[config.mk]
export PLATFORM = asap7
export DESIGN_NAME = seq_mul_reconstruct_flat
export DESIGN_NICKNAME = d
export VERILOG_FILES = /design/src/rtl/seq_mul_reconstruct_if.sv /design/src/rtl/seq_mul_reconstruct.sv /design/src/flat_wrapper.sv
export SDC_FILE = /design/constraint.sdc
export NUM_CORES = 1
export LEC_CHECK = 0
export ABC_AREA = 1
export BUFFER_PORTS_ARGS = -buffer_cell BUFx2_ASAP7_75t_R
export CAP_MARGIN = 30
export CORE_MARGIN = 1.2
export CORE_UTILIZATION = 35
export CORNER = WC
export CTS_CLUSTER_SIZE = 40
export DETAILED_ROUTE_END_ITERATION = 8
export PLACE_DENSITY = 0.63
export SYNTH_ARGS = -nofsm -noshare
export SYNTH_HDL_FRONTEND = slang
export SYNTH_SLANG_ARGS = --single-unit
[constraint.sdc]
# times in ps, capacitances in fF
create_clock -name clk -period 2810 [get_ports clk]
set_clock_uncertainty 15 [all_clocks]
set_input_delay 421.5 -clock clk [delete_from_list [all_inputs] [get_ports clk]]
set_output_delay 421.5 -clock clk [all_outputs]
set_load 2 [all_outputs]
[src/rtl/seq_mul_reconstruct_if.sv]
// Operand/result handshake bundle for the shift-add dividend reconstructor.
// master drives operands and result acceptance; slave is the multiplier.
interface seq_mul_reconstruct_if;
  logic        in_valid;
  logic        in_ready;
  logic [7:0]  q;
  logic [7:0]  y;
  logic [7:0]  r;
  logic        out_valid;
  logic        out_ready;
  logic [15:0] x_out;

  modport master (
    output in_valid,
    output q,
    output y,
    output r,
    output out_ready,
    input  in_ready,
    input  out_valid,
    input  x_out
  );

  modport slave (
    input  in_valid,
    input  q,
    input  y,
    input  r,
    input  out_ready,
    output in_ready,
    output out_valid,
    output x_out
  );
endinterface

[src/rtl/seq_mul_reconstruct.sv]
// Sequential 8x8 shift-add multiplier rebuilding x = q*y + r, one multiplier bit per cycle.
// The low APPROX_COLS accumulator columns use approximate adder cells (sum=(a^b)|cin, cout=a&b).
module seq_mul_reconstruct #(
  parameter int APPROX_COLS = 0
) (
  input  logic                  clk,
  input  logic                  rst_n,
  seq_mul_reconstruct_if.slave  bus
);

  localparam int APPROX_EFF = (APPROX_COLS > 16) ? 16 : ((APPROX_COLS < 0) ? 0 : APPROX_COLS);

  typedef enum logic [1:0] {
    IDLE = 2'd0,
    RUN  = 2'd1,
    DONE = 2'd2
  } state_t;

  state_t      state_reg, state_next;
  logic [7:0]  q_reg, q_next;
  logic [7:0]  y_reg, y_next;
  logic [15:0] acc_reg, acc_next;
  logic [15:0] x_out_reg, x_out_next;
  logic [2:0]  cnt_reg, cnt_next;

  logic [15:0] addend;
  logic [15:0] add_sum;
  logic [15:0] carry;

  assign addend   = {8'h00, y_reg} << cnt_reg;
  assign carry[0] = 1'b0;

  // Ripple adder; the carry out of column 15 is dropped so results wrap modulo 2^16.
  genvar gi;
  generate
    for (gi = 0; gi < 16; gi++) begin : g_col
      logic a_bit;
      logic b_bit;
      logic c_bit;
      assign a_bit = acc_reg[gi];
      assign b_bit = addend[gi];
      assign c_bit = carry[gi];

      if (gi < APPROX_EFF) begin : g_approx_sum
        assign add_sum[gi] = (a_bit ^ b_bit) | c_bit;
      end else begin : g_exact_sum
        assign add_sum[gi] = a_bit ^ b_bit ^ c_bit;
      end

      if (gi < 15) begin : g_chain
        if (gi < APPROX_EFF) begin : g_approx_carry
          assign carry[gi+1] = a_bit & b_bit;
        end else begin : g_exact_carry
          assign carry[gi+1] = (a_bit & b_bit) | (a_bit & c_bit) | (b_bit & c_bit);
        end
      end
    end
  endgenerate

  always_ff @(posedge clk or negedge rst_n) begin
    if (!rst_n) begin
      state_reg <= IDLE;
      q_reg     <= 8'h00;
      y_reg     <= 8'h00;
      acc_reg   <= 16'h0000;
      x_out_reg <= 16'h0000;
      cnt_reg   <= 3'd0;
    end else begin
      state_reg <= state_next;
      q_reg     <= q_next;
      y_reg     <= y_next;
      acc_reg   <= acc_next;
      x_out_reg <= x_out_next;
      cnt_reg   <= cnt_next;
    end
  end

  always_comb begin
    state_next = state_reg;
    q_next     = q_reg;
    y_next     = y_reg;
    acc_next   = acc_reg;
    x_out_next = x_out_reg;
    cnt_next   = cnt_reg;

    case (state_reg)
      IDLE: begin
        if (bus.in_valid) begin
          q_next     = bus.q;
          y_next     = bus.y;
          acc_next   = {8'h00, bus.r};
          cnt_next   = 3'd0;
          state_next = RUN;
        end
      end
      RUN: begin
        // Always eight steps, even for zero multiplier bits, to keep latency fixed.
        if (q_reg[cnt_reg]) begin
          acc_next = add_sum;
        end
        cnt_next = cnt_reg + 3'd1;
        if (cnt_reg == 3'd7) begin
          x_out_next = q_reg[cnt_reg] ? add_sum : acc_reg;
          state_next = DONE;
        end
      end
      DONE: begin
        if (bus.out_ready) begin
          state_next = IDLE;
        end
      end
      default: begin
        state_next = IDLE;
      end
    endcase
  end

  assign bus.in_ready  = (state_reg == IDLE);
  assign bus.out_valid = (state_reg == DONE);
  assign bus.x_out     = x_out_reg;

endmodule

[src/flat_wrapper.sv]
// flat-port wrapper written by rule: the top's interface ports become plain ports
module seq_mul_reconstruct_flat 
#(
  parameter int APPROX_COLS = 0
)
  (clk, rst_n, bus_in_valid, bus_q, bus_y, bus_r, bus_out_ready, bus_in_ready, bus_out_valid, bus_x_out);
  seq_mul_reconstruct_if bus_i ();
  input  logic clk;
  input  logic rst_n;
  input wire logic [$bits(bus_i.in_valid)-1:0] bus_in_valid;
  input wire logic [$bits(bus_i.q)-1:0] bus_q;
  input wire logic [$bits(bus_i.y)-1:0] bus_y;
  input wire logic [$bits(bus_i.r)-1:0] bus_r;
  input wire logic [$bits(bus_i.out_ready)-1:0] bus_out_ready;
  output wire logic [$bits(bus_i.in_ready)-1:0] bus_in_ready;
  output wire logic [$bits(bus_i.out_valid)-1:0] bus_out_valid;
  output wire logic [$bits(bus_i.x_out)-1:0] bus_x_out;
  assign bus_i.in_valid = bus_in_valid;
  assign bus_i.q = bus_q;
  assign bus_i.y = bus_y;
  assign bus_i.r = bus_r;
  assign bus_i.out_ready = bus_out_ready;
  assign bus_in_ready = bus_i.in_ready;
  assign bus_out_valid = bus_i.out_valid;
  assign bus_x_out = bus_i.x_out;
  seq_mul_reconstruct #(.APPROX_COLS(APPROX_COLS)) u_core (.clk(clk), .rst_n(rst_n), .bus(bus_i));
endmodule
**Yosys cells after proc, flatten, opt, wreduce, memory -nomap -nowiden**

Index checks and enable logic that the tools add are counted.

- $add $sub $neg: 1
- Magnitude comparators: 1
- Eq/ne operators: 6
- Shifts and indexed selects: 1
- Muxes and demuxes: 11
- Bitwise logic cells: 102
- Reduce and logical (&&, ||, !) cells: 6

Operator list:

| cell | number |
|---|---|
| bitwise AND 1 bit | 43 |
| two-way mux 16 bit | 2 |
| one-hot mux 16 bit (2 select lines) | 1 |
| bitwise XOR 1 bit | 31 |
| OR 1 bit | 28 |
| << shifter 8 x 3 -> 16 bit | 1 |
| two-way mux 2 bit | 3 |
| one-hot mux 2 bit (3 select lines) | 1 |
| one-hot mux 3 bit (2 select lines) | 1 |
| AND reduction 2 bit | 3 |
| less-than comparator 3 x 4 -> 1 bit (second input constant) | 1 |
| inequality test 2 bit (second input constant) | 2 |
| adder 3 x 1 -> 3 bit (second input constant) | 1 |
| binary-select mux 1 bit (select 3 bit) | 1 |
| == test 3 bit (second input constant) | 1 |
| two-way mux 3 bit | 1 |
| AND reduction 3 bit | 1 |
| == test 2 x 1 -> 1 bit (second input constant) | 1 |
| == test 2 bit (second input constant) | 1 |
| zero test 2 bit | 1 |
| inequality test 2 x 1 -> 1 bit (second input constant) | 1 |
| nonzero test 2 bit | 1 |
| two-way mux 1 bit | 1 |

- Register bits: 53
- Input port bits: 28
- Output and inout port bits: 18
- Word-level logic and storage cells: 134

**Logic depth before layout (Yosys ltp)**

Gate-level depths: netlist of the first run.

- Depth in word-level cells: 47
- Mapped depth: 31
- Mapped depth without buffers: 30

**Least setup slack after synthesis of the first run**

Ideal clock, no wire load.

- Path type: register to register
- Start: register u_core.cnt_reg[0]
- End: register u_core.acc_reg[14]
- Setup time: 33.3 ps
- Arrival: 1,076.7 ps
- Required time: 2,761.7 ps
- Path slack: 1,685.0 ps
- Stages on the path, launching flop included: 30
- Path buffers: 2
- Clock period less this slack: 1,125.0 ps
- Cell sequence: DFFASRHQNx1 > BUFx12f > NAND2x2 > AOI21x1 > NAND3x1 > NAND2x2 > NAND2x1 > AOI21x1 > OAI21x1 > NOR2x1 > OAI21x1 > AOI21x1 > NAND2x1 > AOI21x1 > OAI21x1 > NOR2x1 > OAI21x1 > AOI21x1 > AND2x2 > OA21x2 > FAx1 > INVx1 > MAJx2 > MAJx2 > INVx1 > AO21x1 > NOR2x1 > XOR2x2 > AO32x1 > BUFx2

- Longest elaborated chain between the ends: 44
- Elaborated cells on any way between the ends: 73

Ends and longest elaborated chain:

| what | line | text |
|---|---|---|
| start: declaration | seq_mul_reconstruct.sv:24 | `logic [2:0] cnt_reg, cnt_next;` |
| start signal: assignment | seq_mul_reconstruct.sv:74 | `cnt_reg <= cnt_next;` |
| << shifter 8 x 3 -> 16 bit | seq_mul_reconstruct.sv:30 | `assign addend = {8'h00, y_reg} << cnt_reg;` |
| bitwise AND 1 bit (2 in a row) | seq_mul_reconstruct.sv:54 | `assign carry[gi+1] = (a_bit & b_bit) \| (a_bit & c_bit) \| (b_bit & c_bit);` |
| OR 1 bit (2 in a row) | seq_mul_reconstruct.sv:54 |  |
| bitwise AND 1 bit | seq_mul_reconstruct.sv:54 |  |
| OR 1 bit (2 in a row) | seq_mul_reconstruct.sv:54 |  |
| bitwise AND 1 bit | seq_mul_reconstruct.sv:54 |  |
| OR 1 bit (2 in a row) | seq_mul_reconstruct.sv:54 |  |
| bitwise AND 1 bit | seq_mul_reconstruct.sv:54 |  |
| (+21 left out) | n/a |  |
| OR 1 bit (2 in a row) | seq_mul_reconstruct.sv:54 |  |
| bitwise AND 1 bit | seq_mul_reconstruct.sv:54 |  |
| OR 1 bit (2 in a row) | seq_mul_reconstruct.sv:54 |  |
| bitwise AND 1 bit | seq_mul_reconstruct.sv:54 |  |
| OR 1 bit (2 in a row) | seq_mul_reconstruct.sv:54 |  |
| bitwise XOR 1 bit | seq_mul_reconstruct.sv:47 | `assign add_sum[gi] = a_bit ^ b_bit ^ c_bit;` |
| two-way mux 16 bit * | n/a |  |
| one-hot mux 16 bit (2 select lines) * | seq_mul_reconstruct.sv:86 | `case (state_reg)` |
| end signal: assignment | seq_mul_reconstruct.sv:72 | `acc_reg <= acc_next;` |
| end: declaration | seq_mul_reconstruct.sv:22 | `logic [15:0] acc_reg, acc_next;` |

Every way passes the cells marked *; elsewhere a longest branch is shown, timed or not. The select of a mux whose other input is x is not followed.
A chain may end at the register's enable or synchronous reset.

**Worst setup path in the final report of the first run**

Same ends and word-level chain as after synthesis.

==> metrics.log, run 1 <==
[metrics] run status: finished, final reports clean
[metrics] proportion of netlist area held by the largest area contributor: 38.6%
[metrics] maximum ir drop on the vdd rail: 0.000501 V
[metrics] cell count after synthesis: 397
[metrics] shortest clock period the worst path allows after layout: 1330 ps
[metrics] Total Routed Length: 957 um
[metrics] synthesized cell area: 52.1 um2
[metrics] post-route antenna net violation count: 0
[metrics] Total Nets Final: 508
[metrics] grt peak-use layer: M2
[metrics] horizontal extent of the die: about 15 um
[metrics] switching power as a share of total power: 48.2%
[metrics] via count of the first global-routing pass: between 3000 and 4000
[metrics] tightest slew margin relative to the limit: 23.1%
[metrics] Combinational Power Share: 66.7%
[metrics] area of the placeable core: about 140 um2
[metrics] category of the worst setup path capture point: flop
[metrics] M4 GRT Util: around 2%
[metrics] TritonCTS clock tree: done
[metrics] global-route usage over all layers: 5.77%
[metrics] synth-to-layout area growth: 13.6%
[metrics] sequential group share of total power: 26.6%
[metrics] overall power: 0.000141 W
[metrics] antenna cells: 0
[metrics] setup bufs post-CTS: 0
[metrics] clock network power share: 6.7%
[metrics] Tightest Pin Transition: 246 ps
[metrics] # H-tree levels: 2
[metrics] Hold Fails Final Rpt: 0
[metrics] grt M2 use: between 10% and 20%
[metrics] count of filler cells inserted in the layout: 738
[metrics] iteration count of the initial detailed-routing pass: 2
[metrics] Sequential cell area: 20.1 um2
[metrics] commonest register cell after synthesis: DFFASRHQNx1_ASAP7_75t_R
[metrics] ranking of synthesized cells by area: DFFASRHQNx1_ASAP7_75t_R (39%), AO21x1_ASAP7_75t_R (9.6%), NOR2x1_ASAP7_75t_R (8.1%)
[metrics] FFs w/ async S/R, synth: 100%
[metrics] internal power contribution: 0.0000726 W
[metrics] fmax: 752 MHz
[metrics] maximum number of pins on one net before global-route repair: 54
[metrics] die height: 14.6 um
[metrics] post-synthesis area per instance: 0.131 um2
[metrics] kind of start point of the critical path: flop
[metrics] final estimated routing congestion in global placement: 0.532
[metrics] Max stage delay cell, worst path: DFFASRHQNx1_ASAP7_75t_R
[metrics] insertion delay to the later sink of the worst-skew pair: 91 ps
[metrics] setup-violating endpoint count in the final report: 0
[metrics] first-pass GRT wire length: 1620 um
[metrics] starting utilization of the core area: 36.1%
[metrics] top-count cell post-synth: AO21x1_ASAP7_75t_R
[metrics] cell row count: 44
[metrics] final setup TNS: 0 ps
[metrics] Hold/Removal Path Class: flop to flop
[metrics] power spent charging and discharging nets: slightly below 0.00007 W
[metrics] delay of the slowest cell on the worst path: 169 ps
[metrics] vias: 3480
[metrics] average via count per standard cell: 6.13
[metrics] Seq/Total Area, Yosys: 38.6%
[metrics] share of the cycle needed by the critical path after routing: 47.3%
[metrics] CTS-repair resized insts: 0
[metrics] final worst hold slack: 67.6 ps
[metrics] P_leak: 520 nW
[metrics] average detailed-routed wire length per instance: 1.68 um
[metrics] cell seen most often among critical-path stages: AOI21x1_ASAP7_75t_R
[metrics] Initial DRC Count: between 90 and 100
[metrics] biggest fanout along the worst timing path: 14
[metrics] critical path required time: 2858 ps
[metrics] DRC violations left: 0
[metrics] area fraction in and, or, nand and nor cells after synthesis: 20.5%
[metrics] Max Cap Viol: 0
[metrics] Die Outline Area: ~210 um2
[metrics] CTS max path bufs: 2
[metrics] Max Slew Vio Count: 0
[metrics] worst endpoint data arrival time: between 1000 and 1500 ps
[metrics] largest family of logic cells by synthesized area: compound AO/OA/AOI/OAI gates
[metrics] #FFs+latches synth: 53
[metrics] Detail Placement HPWL: 731 um
[metrics] power per standard cell area: 2380 nW/um2
[metrics] M3 track utilization from global routing: around an eighth
[metrics] area of the multi-input gates: 27.1 um2
[metrics] number of I/O pins: 46
[metrics] number of library cell types mapped by synthesis: 31
[metrics] synthesized-area fraction occupied by adder cells: 0.896%
[metrics] xor and xnor fraction of the mapped netlist area: 3.08%
[metrics] ratio of cells with drive above 1 in the final layout: 22.5%
[metrics] setup repair after global routing missed its margin: false
[metrics] Port Buf Inserts: 45
[metrics] clock input transition at the sequential cells of the worst setup and hold paths: 50 ps
[metrics] Setup CP Type: flop to flop
[metrics] root cell of the clock tree: BUFx4_ASAP7_75t_R
[metrics] YS warnings: 1
[metrics] most frequent cells after synthesis: AO21x1_ASAP7_75t_R (57), INVx1_ASAP7_75t_R (54), DFFASRHQNx1_ASAP7_75t_R (53)
[metrics] synthesized-area fraction occupied by ao, oa, aoi and oai cells: 27.6%
[metrics] top cell type by total area after synthesis: DFFASRHQNx1_ASAP7_75t_R
[metrics] CTS Hold Bufs: 0
[metrics] total grt overflow: 0
[metrics] sink count of the clock tree: 53
[metrics] number of buffers added by the clock tree synthesis step: 5
## layout make-up
| class | count | area share, % |
|---|---|---|
| clock buffers | 5 | 0.862 |
| multi-input cells | 258 | 45.9 |
| clock inverters | 3 | 0.542 |
| flip-flops and latches | 53 | 33.9 |
| inverters | 59 | 4.48 |
| well taps | 88 | 4.33 |
| repair buffers | 49 | 6.06 |
| tie cells | 53 | 3.92 |
## metrics by stage
step / cells / worst slack (ps) / utilization, % / instance area (um2)
floorplan: 449 / 1685 / - / 54.4
global placement: 560 / 1523 / 40.4 / 58.4
detailed placement: 560 / 1491 / 40.4 / 58.4
CTS: 568 / 1482 / 41.0 / 59.2
global route: 568 / 1418 / 41.0 / 59.2
finish: 568 / 1480 / 41.0 / 59.2
## power groups by stage
| stage | Sequential, W | Clock, W | Combinational [W] |
|---|---|---|---|
| after floorplan | 0.0000353 | 0 | 0.0000883 |
| after global placement | 0.0000380 | 0 | 0.0000934 |
| after detailed placement | 0.0000381 | 0 | 0.0000945 |
| after CTS | 0.0000376 | 0.00000967 | 0.0000946 |
| after global routing | 0.0000383 | 0.0000101 | 0.000100 |
| final | 0.0000375 | 0.00000944 | 0.0000941 |
## critical path, delay by kind of cell (launching register included)
kind / cells / cell delay [ps]
AOI/OAI and AO/OA: 12 / 421
and+or+nand+nor: 9 / 314
buffers and inverters: 4 / 195
DFF: 1 / 169
adders and majority gates: 3 / 130
xor gates and xnor gates: 1 / 52
## kinds of logic after synthesis
family	Yosys count
simple gates	110
buf+inv	85
fa+ha+maj	3
xor+xnor	10
flops	53
compound gates	135
other cells	1
## worst paths after layout
path / startpoint / to / slack, ps / cells past startpoint
max: u_core.cnt_reg[0] / u_core.acc_reg[14] / 1480 / 29
min: u_core.bus.x_out[6] / u_core.bus.x_out[6] / 68 / 1
max reg2reg: u_core.cnt_reg[0] / u_core.acc_reg[14] / 1480 / 29
min reg2reg: u_core.bus.x_out[6] / u_core.bus.x_out[6] / 68 / 1
max in group asynchronous: rst_n / u_core.state_reg[0] / 2367 / 1
min in group asynchronous: rst_n / u_core.bus.x_out[3] / 353 / 1
## cell usage in the layout (no fill, tap or decap), types with 5 or more instances in the layout
master / netlist / layout
AO21x1_ASAP7_75t_R: 57 / 57
INVx1_ASAP7_75t_R: 54 / 54
DFFASRHQNx1_ASAP7_75t_R: 53 / 53
TIEHIx1_ASAP7_75t_R: 1 / 53
NOR2x1_ASAP7_75t_R: 48 / 48
BUFx2_ASAP7_75t_R: 24 / 48
OAI21x1_ASAP7_75t_R: 32 / 32
AOI21x1_ASAP7_75t_R: 19 / 19
AND2x2_ASAP7_75t_R: 16 / 16
NAND2x1_ASAP7_75t_R: 15 / 15
AND3x1_ASAP7_75t_R: 12 / 12
XOR2x2_ASAP7_75t_R: 10 / 10
AO32x1_ASAP7_75t_R: 7 / 7
OR3x1_ASAP7_75t_R: 6 / 6
NAND2x2_ASAP7_75t_R: 6 / 6
OAI22x1_ASAP7_75t_R: 6 / 6
INVx2_ASAP7_75t_R: 5 / 5
OA21x2_ASAP7_75t_R: 5 / 5
AOI22x1_ASAP7_75t_R: 5 / 5
BUFx4_ASAP7_75t_R: 0 / 5
## layer usage
layer | vias to the layer above | share of wire (%) | wire length (um)
M1 | 1398 | - | -
M2 | 1931 | 40 | 381
M3 | 127 | 50 | 478
M4 | 24 | 7.5 | 72
M5 | 0 | 2.6 | 25
M6 | 0 | 0 | 0
M7 | - | 0 | 0
No activity file was read; power rests on OpenSTA's default activity.
==> run 2, diff against run 1 <==
--- a/config.mk
+++ b/config.mk
@@ -5,7 +5,7 @@
 export SDC_FILE = /design/constraint.sdc
 export NUM_CORES = 1
 export LEC_CHECK = 0
-export ABC_AREA = 1
+export ABC_AREA = 0
 export BUFFER_PORTS_ARGS = -buffer_cell BUFx2_ASAP7_75t_R
 export CAP_MARGIN = 30
 export CORE_MARGIN = 1.2
==> constraint.sdc (replaced) <==
# times in ps, capacitances in fF
create_clock -name clk -period 1340 [get_ports clk]
set_clock_uncertainty 15 [all_clocks]
set_input_delay 201 -clock clk [delete_from_list [all_inputs] [get_ports clk]]
set_output_delay 201 -clock clk [all_outputs]
set_load 2 [all_outputs]
==> run 2 against run 1 <==
  * Global-route usage increased by 0.54 points
  * Sequential cell count did not move
  * Final cell count is 8.8% higher
  * Sequential share of layout area fell by 2.9 points
  * Hold slack got worse by 1.2 ps
  * Via count up 20%
  * Core utilization decreased by 0.14 points
  * Setup slack lost 1300 ps
  * Final area grew 9.3%
==> metrics.log, run 2 <==
[metrics] run status: finished, final reports clean
[metrics] final estimated routing congestion in global placement: 0.562
[metrics] horizontal extent of the die: 15.2 um
[metrics] Max Cap Viol: 0
[metrics] vias: 4179
[metrics] Initial DRC Count: just over 70
[metrics] first-pass GRT wire length: 1900 um
[metrics] YS warnings: 1
[metrics] average via count per standard cell: 6.76
[metrics] Total Nets Final: 554
[metrics] insertion delay to the later sink of the worst-skew pair: just under 90 ps
[metrics] sink count of the clock tree: 53
[metrics] cell count after synthesis: 447
[metrics] FFs w/ async S/R, synth: 100%
[metrics] critical path required time: 1388 ps
[metrics] tightest slew margin relative to the limit: 32.2%
[metrics] synthesized-area fraction occupied by ao, oa, aoi and oai cells: 26.7%
[metrics] global-route usage over all layers: 6.32%
[metrics] count of filler cells inserted in the layout: roughly 800
[metrics] xor and xnor fraction of the mapped netlist area: roughly 5.3%
[metrics] Hold/Removal Path Class: flop to flop
[metrics] biggest fanout along the worst timing path: 20
[metrics] shortest clock period the worst path allows after layout: 1155 ps
[metrics] fmax: 866 MHz
[metrics] kind of start point of the critical path: flop
[metrics] ordered cell list for the critical path: BUFx2, NAND2x1, OAI21x1, AO221x2, OA21x2, OA211x2, OR3x1, AO221x1, AND3x1, MAJx2, INVx1, MAJx2, FAx1, MAJx2, MAJx2, MAJx2, OR2x2, XNOR2x2, NAND2x1, OA21x2
[metrics] Seq/Total Area, Yosys: a little over a third
[metrics] ratio of cells with drive above 1 in the final layout: 32.1%
[metrics] Max stage delay cell, worst path: DFFASRHQNx1_ASAP7_75t_R
[metrics] largest family of logic cells by synthesized area: compound AO/OA/AOI/OAI gates
[metrics] CTS-repair resized insts: 0
[metrics] final setup TNS: 0 ps
[metrics] cell row count: between 40 and 50
[metrics] via count of the first global-routing pass: 3873
[metrics] CTS max path bufs: 2
[metrics] number of library cell types mapped by synthesis: 38
[metrics] number of buffers added by the clock tree synthesis step: 5
[metrics] share of the cycle needed by the critical path after routing: between 80% and 90%
[metrics] TritonCTS clock tree: done
[metrics] commonest register cell after synthesis: DFFASRHQNx1_ASAP7_75t_R
[metrics] DRC violations left: 0
[metrics] die height: ~15 um
[metrics] delay of the slowest cell on the worst path: 147 ps
[metrics] setup repair after global routing missed its margin: false
[metrics] category of the worst setup path capture point: flop
[metrics] proportion of netlist area held by the largest area contributor: about a third
[metrics] Max Slew Vio Count: 0
[metrics] cell seen most often among critical-path stages: MAJx2_ASAP7_75t_R
[metrics] most frequent cells after synthesis: DFFASRHQNx1_ASAP7_75t_R (53), INVx1_ASAP7_75t_R (53), AO21x1_ASAP7_75t_R (52)
[metrics] Setup CP Type: flop to flop
[metrics] Die Outline Area: 232 um2
[metrics] average detailed-routed wire length per instance: roughly 1.9 um
[metrics] setup bufs post-CTS: 0
[metrics] Total Routed Length: 1170 um
[metrics] post-route antenna net violation count: 0
[metrics] Hold Fails Final Rpt: 0
[metrics] maximum number of pins on one net before global-route repair: 33
[metrics] root cell of the clock tree: BUFx4_ASAP7_75t_R
[metrics] iteration count of the initial detailed-routing pass: 3
[metrics] setup-violating endpoint count in the final report: 0
[metrics] Detail Placement HPWL: between 800 and 900 um
[metrics] starting utilization of the core area: 36.4%
[metrics] number of I/O pins: 46
[metrics] ranking of synthesized cells by area: DFFASRHQNx1_ASAP7_75t_R (35%), AO21x1_ASAP7_75t_R (7.9%), NOR2x1_ASAP7_75t_R (4.3%)
[metrics] worst endpoint data arrival time: around 1200 ps
[metrics] area fraction in and, or, nand and nor cells after synthesis: 22.2%
[metrics] area of the placeable core: 158 um2
[metrics] #FFs+latches synth: 53
[metrics] antenna cells: 0
[metrics] synthesized-area fraction occupied by adder cells: 1.95%
[metrics] # H-tree levels: 2
[metrics] synth-to-layout area growth: 12.3%
[metrics] CTS Hold Bufs: 0
[metrics] synthesized cell area: 57.6 um2
[metrics] Port Buf Inserts: 45
[metrics] Tightest Pin Transition: 217 ps
[metrics] post-synthesis area per instance: 0.129 um2
[metrics] leading cell types in the layout, fill and taps excluded: INVx1_ASAP7_75t_R (53), DFFASRHQNx1_ASAP7_75t_R (53), TIEHIx1_ASAP7_75t_R (53), AO21x1_ASAP7_75t_R (52), BUFx2_ASAP7_75t_R (52)
[metrics] clock input transition at the sequential cells of the worst setup and hold paths: about 44 ps
[metrics] top cell type by total area after synthesis: DFFASRHQNx1_ASAP7_75t_R
[metrics] total grt overflow: 0
run 2: changes by cell type after synthesis, moves of 6 or more:
cell,delta
OR2x2_ASAP7_75t_R,+15
NAND2x2_ASAP7_75t_R,-6
AOI21x1_ASAP7_75t_R,-10
AND3x1_ASAP7_75t_R,+8
NAND2x1_ASAP7_75t_R,+7
XNOR2x2_ASAP7_75t_R,+14
OAI21x1_ASAP7_75t_R,-18
AND4x1_ASAP7_75t_R,+10
OA211x2_ASAP7_75t_R,+16
AND2x2_ASAP7_75t_R,+10
BUFx2_ASAP7_75t_R,+6
NOR2x1_ASAP7_75t_R,-20
OA21x2_ASAP7_75t_R,+12
run 2: cell type report:
cell class                 count  area (um2)  share of cell area, %
clock buffer                   8        1.06                   1.65
inverter                      54        2.38                   3.67
multi-input combinational    306        32.4                   50.0
sequential                    53        20.1                   31.1
tap                           92        2.68                   4.15
tie                           53        2.32                   3.58
timing repair buffer          52        3.79                   5.86
run 2: cell families (layout without fill, tap and decap cells):
| family | after synthesis | in the layout |
|---|---|---|
| and+or+nand+nor | 141 | 141 |
| AOI/OAI and AO/OA | 138 | 138 |
| buffers and inverters | 87 | 114 |
| DFF | 53 | 53 |
| xor gates and xnor gates | 19 | 19 |
| adders and majority gates | 8 | 8 |
| other | 1 | 53 |
run 2: metrics by stage:
stage	setup WS, ps	cell area [um2]	cells	hold WS (ps)	util, %
final	185	64.7	618	66.4	40.9
after global routing	150	64.7	618	71.3	40.9
after CTS	186	64.7	618	67.6	40.9
after detailed placement	191	63.6	610	68.3	40.2
after global placement	201	63.6	610	67.9	40.2
after floorplan	318	59.9	499	64.0	-
run 2: layer usage:
layer / vias up / routed length (um) / global-route usage (%)
M7: - / 0 / 0
M6: 0 / 0 / 0
M5: 0 / 24 / 1.43
M4: 27 / 88 / 1.92
M3: 206 / 580 / 12.6
M2: 2322 / 481 / 14.7
M1: 1624 / - / -
run 2: worst paths after layout:
path	startpoint	to	slack, ps	depth (start not counted)
hold / removal	u_core.bus.x_out[7]	u_core.bus.x_out[7]	66	1
setup reg to reg	u_core.cnt_reg[1]	u_core.bus.x_out[15]	185	20
hold reg to reg	u_core.bus.x_out[7]	u_core.bus.x_out[7]	66	1
min in group asynchronous	rst_n	u_core.bus.x_out[9]	131	1
setup / recovery	u_core.cnt_reg[1]	u_core.bus.x_out[15]	185	20
max in group asynchronous	rst_n	u_core.cnt_reg[1]	998	2
run 2: worst max-delay path, delay by kind of cell (launching register included):
family                     cells  cell delay [ps]
buffers and inverters          2              107
and+or+nand+nor                5              205
AOI/OAI and AO/OA              6              322
DFF                            1              147
xor gates and xnor gates       1               45
adders and majority gates      6              285
Power of run 2 is left out: the tool's default activity adds up to more than one toggle a clock period on the data nets, which glitch-free logic cannot reach.
==> run 3, diff against run 2 <==
--- a/config.mk
+++ b/config.mk
@@ -13,7 +13,6 @@
 export CORNER = WC
 export CTS_CLUSTER_SIZE = 40
 export DETAILED_ROUTE_END_ITERATION = 8
-export PLACE_DENSITY = 0.63
 export SYNTH_ARGS = -nofsm -noshare
 export SYNTH_HDL_FRONTEND = slang
 export SYNTH_SLANG_ARGS = --single-unit
==> run 3 against run 2 <==
  * Core utilization is 0.25 points lower
  * Wire length is 0.51% lower
  * Fmax is 1.6% higher
  * Critical path type unchanged
  * Highest routed layer unchanged
==> metrics.log, run 3 (synthesized netlist as in run 2, its figures left out) <==
[metrics] cell row count: 46
[metrics] fmax: 880 MHz
[metrics] horizontal extent of the die: about 15 um
[metrics] final core utilization: 40.6%
[metrics] root cell of the clock tree: BUFx4_ASAP7_75t_R
[metrics] Worst Hold Path Cells: 1
[metrics] Hold Fails Final Rpt: 0
[metrics] tightest slew margin relative to the limit: 26.5%
[metrics] final setup TNS: 0 ps
[metrics] setup-violating endpoint count in the final report: 0
[metrics] number of I/O pins: 46
[metrics] total grt overflow: 0
[metrics] average detailed-routed wire length per instance: 1.89 um
[metrics] area of the placeable core: about 160 um2
[metrics] vias: 4081
[metrics] clock input transition at the sequential cells of the worst setup and hold paths: 48 ps
[metrics] insertion delay to the later sink of the worst-skew pair: 90 ps
[metrics] Total Nets Final: ~550
[metrics] global-route usage over all layers: between 6 and 7%
[metrics] Die Outline Area: 232 um2
[metrics] CTS-repair resized insts: 0
[metrics] post-route antenna net violation count: 0
[metrics] CTS Hold Bufs: 0
[metrics] # H-tree levels: 2
[metrics] leading cell types in the layout, fill and taps excluded: INVx1_ASAP7_75t_R (53), BUFx2_ASAP7_75t_R (53), DFFASRHQNx1_ASAP7_75t_R (53), TIEHIx1_ASAP7_75t_R (53), AO21x1_ASAP7_75t_R (52)
[metrics] starting utilization of the core area: 36.4%
[metrics] biggest fanout along the worst timing path: 19
[metrics] Final Non-Filler Cells: 617
[metrics] via count of the first global-routing pass: ~3900
[metrics] average via count per standard cell: 6.61
[metrics] DRC violations left: 0
[metrics] run status: finished, final reports clean
[metrics] CTS max path bufs: 2
[metrics] shortest clock period the worst path allows after layout: 1136 ps
[metrics] share of the cycle needed by the critical path after routing: 84.8%
[metrics] synth-to-layout area growth: 11.6%
[metrics] maximum number of pins on one net before global-route repair: 36
[metrics] Port Buf Inserts: 45
[metrics] first-pass GRT wire length: approximately 1900 um
[metrics] Hold/Removal Path Class: flop to flop
[metrics] kind of start point of the critical path: flop
[metrics] sink count of the clock tree: 53
[metrics] count of filler cells inserted in the layout: 803
[metrics] Max Slew Vio Count: 0
[metrics] category of the worst setup path capture point: flop
[metrics] Register-to-Register Path Depth: 20
[metrics] final estimated routing congestion in global placement: 0.548
[metrics] ratio of cells with drive above 1 in the final layout: 32.0%
[metrics] Initial DRC Count: 142
[metrics] die height: 15.2 um
[metrics] Setup CP Type: flop to flop
[metrics] Tightest Pin Transition: 235 ps
[metrics] setup repair after global routing missed its margin: false
[metrics] antenna cells: 0
[metrics] number of buffers added by the clock tree synthesis step: 5
[metrics] worst endpoint data arrival time: 1185 ps
[metrics] Total Routed Length: between 1000 and 1500 um
[metrics] TritonCTS clock tree: done
[metrics] setup bufs post-CTS: 0
[metrics] Placed Cells: 609
[metrics] iteration count of the initial detailed-routing pass: 4
[metrics] Detail Placement HPWL: 885 um
[metrics] critical path required time: ~1400 ps
[metrics] Max Cap Viol: 0
-- run 3: area by class of cell --
cell class / instances / area, um2 / area share, %
Clock buffer: 7 / 0.656 / 1.02
Clock inverter: 1 / 0.0875 / 0.136
Multi-Input combinational cell: 306 / 32.4 / 50.3
Timing Repair Buffer: 51 / 3.72 / 5.78
Sequential cell: 53 / 20.1 / 31.2
Tie cell: 53 / 2.32 / 3.61
Inverter: 54 / 2.38 / 3.70
Tap cell: 92 / 2.68 / 4.17
-- run 3: worst paths after layout --
path | startpoint | slack [ps] | to
min in group asynchronous | rst_n | 103 | u_core.bus.x_out[7]
max in group asynchronous | rst_n | 1014 | u_core.y_reg[1]
setup / recovery | u_core.cnt_reg[1] | 204 | u_core.bus.x_out[15]
hold / removal | u_core.bus.x_out[7] | 68 | u_core.bus.x_out[7]
hold reg to reg | u_core.bus.x_out[7] | 68 | u_core.bus.x_out[7]
setup reg to reg | u_core.cnt_reg[1] | 204 | u_core.bus.x_out[15]
-- run 3: stage by stage --
step	hold WS [ps]	instance area [um2]	setup WS [ps]
after floorplan	64.0	59.9	318
after global placement	68.0	63.6	222
after detailed placement	68.8	63.6	203
after CTS	68.3	64.3	201
after global routing	72.0	64.3	167
final	68.1	64.3	204
-- run 3: per-layer routing --
metal	up-vias	share of wire, %	wire [um]	GRT usage (%)
M7	-	0	0	0
M6	0	0	0	0
M5	0	2.3	27	1.59
M4	29	6.5	76	1.80
M3	153	49	575	12.9
M2	2277	42	489	14.7
M1	1622	-	-	-
-- run 3: worst max-delay path, cell delays in order (launching register included) --
cell,delay (ps)
DFFASRHQNx1_ASAP7_75t_R,151
BUFx2_ASAP7_75t_R,97
NAND2x1_ASAP7_75t_R,27
OA211x2_ASAP7_75t_R,60
NOR2x1_ASAP7_75t_R,22
AO21x1_ASAP7_75t_R,61
NAND2x1_ASAP7_75t_R,31
OAI21x1_ASAP7_75t_R,32
AO221x1_ASAP7_75t_R,101
AND3x1_ASAP7_75t_R,69
MAJx2_ASAP7_75t_R,44
INVx1_ASAP7_75t_R,15
MAJx2_ASAP7_75t_R,48
FAx1_ASAP7_75t_R,54
MAJx2_ASAP7_75t_R,62
MAJx2_ASAP7_75t_R,41
MAJx2_ASAP7_75t_R,37
OR2x2_ASAP7_75t_R,27
XNOR2x2_ASAP7_75t_R,58
NAND2x1_ASAP7_75t_R,18
OA21x2_ASAP7_75t_R,39
Power of run 3 is left out for the same reason.
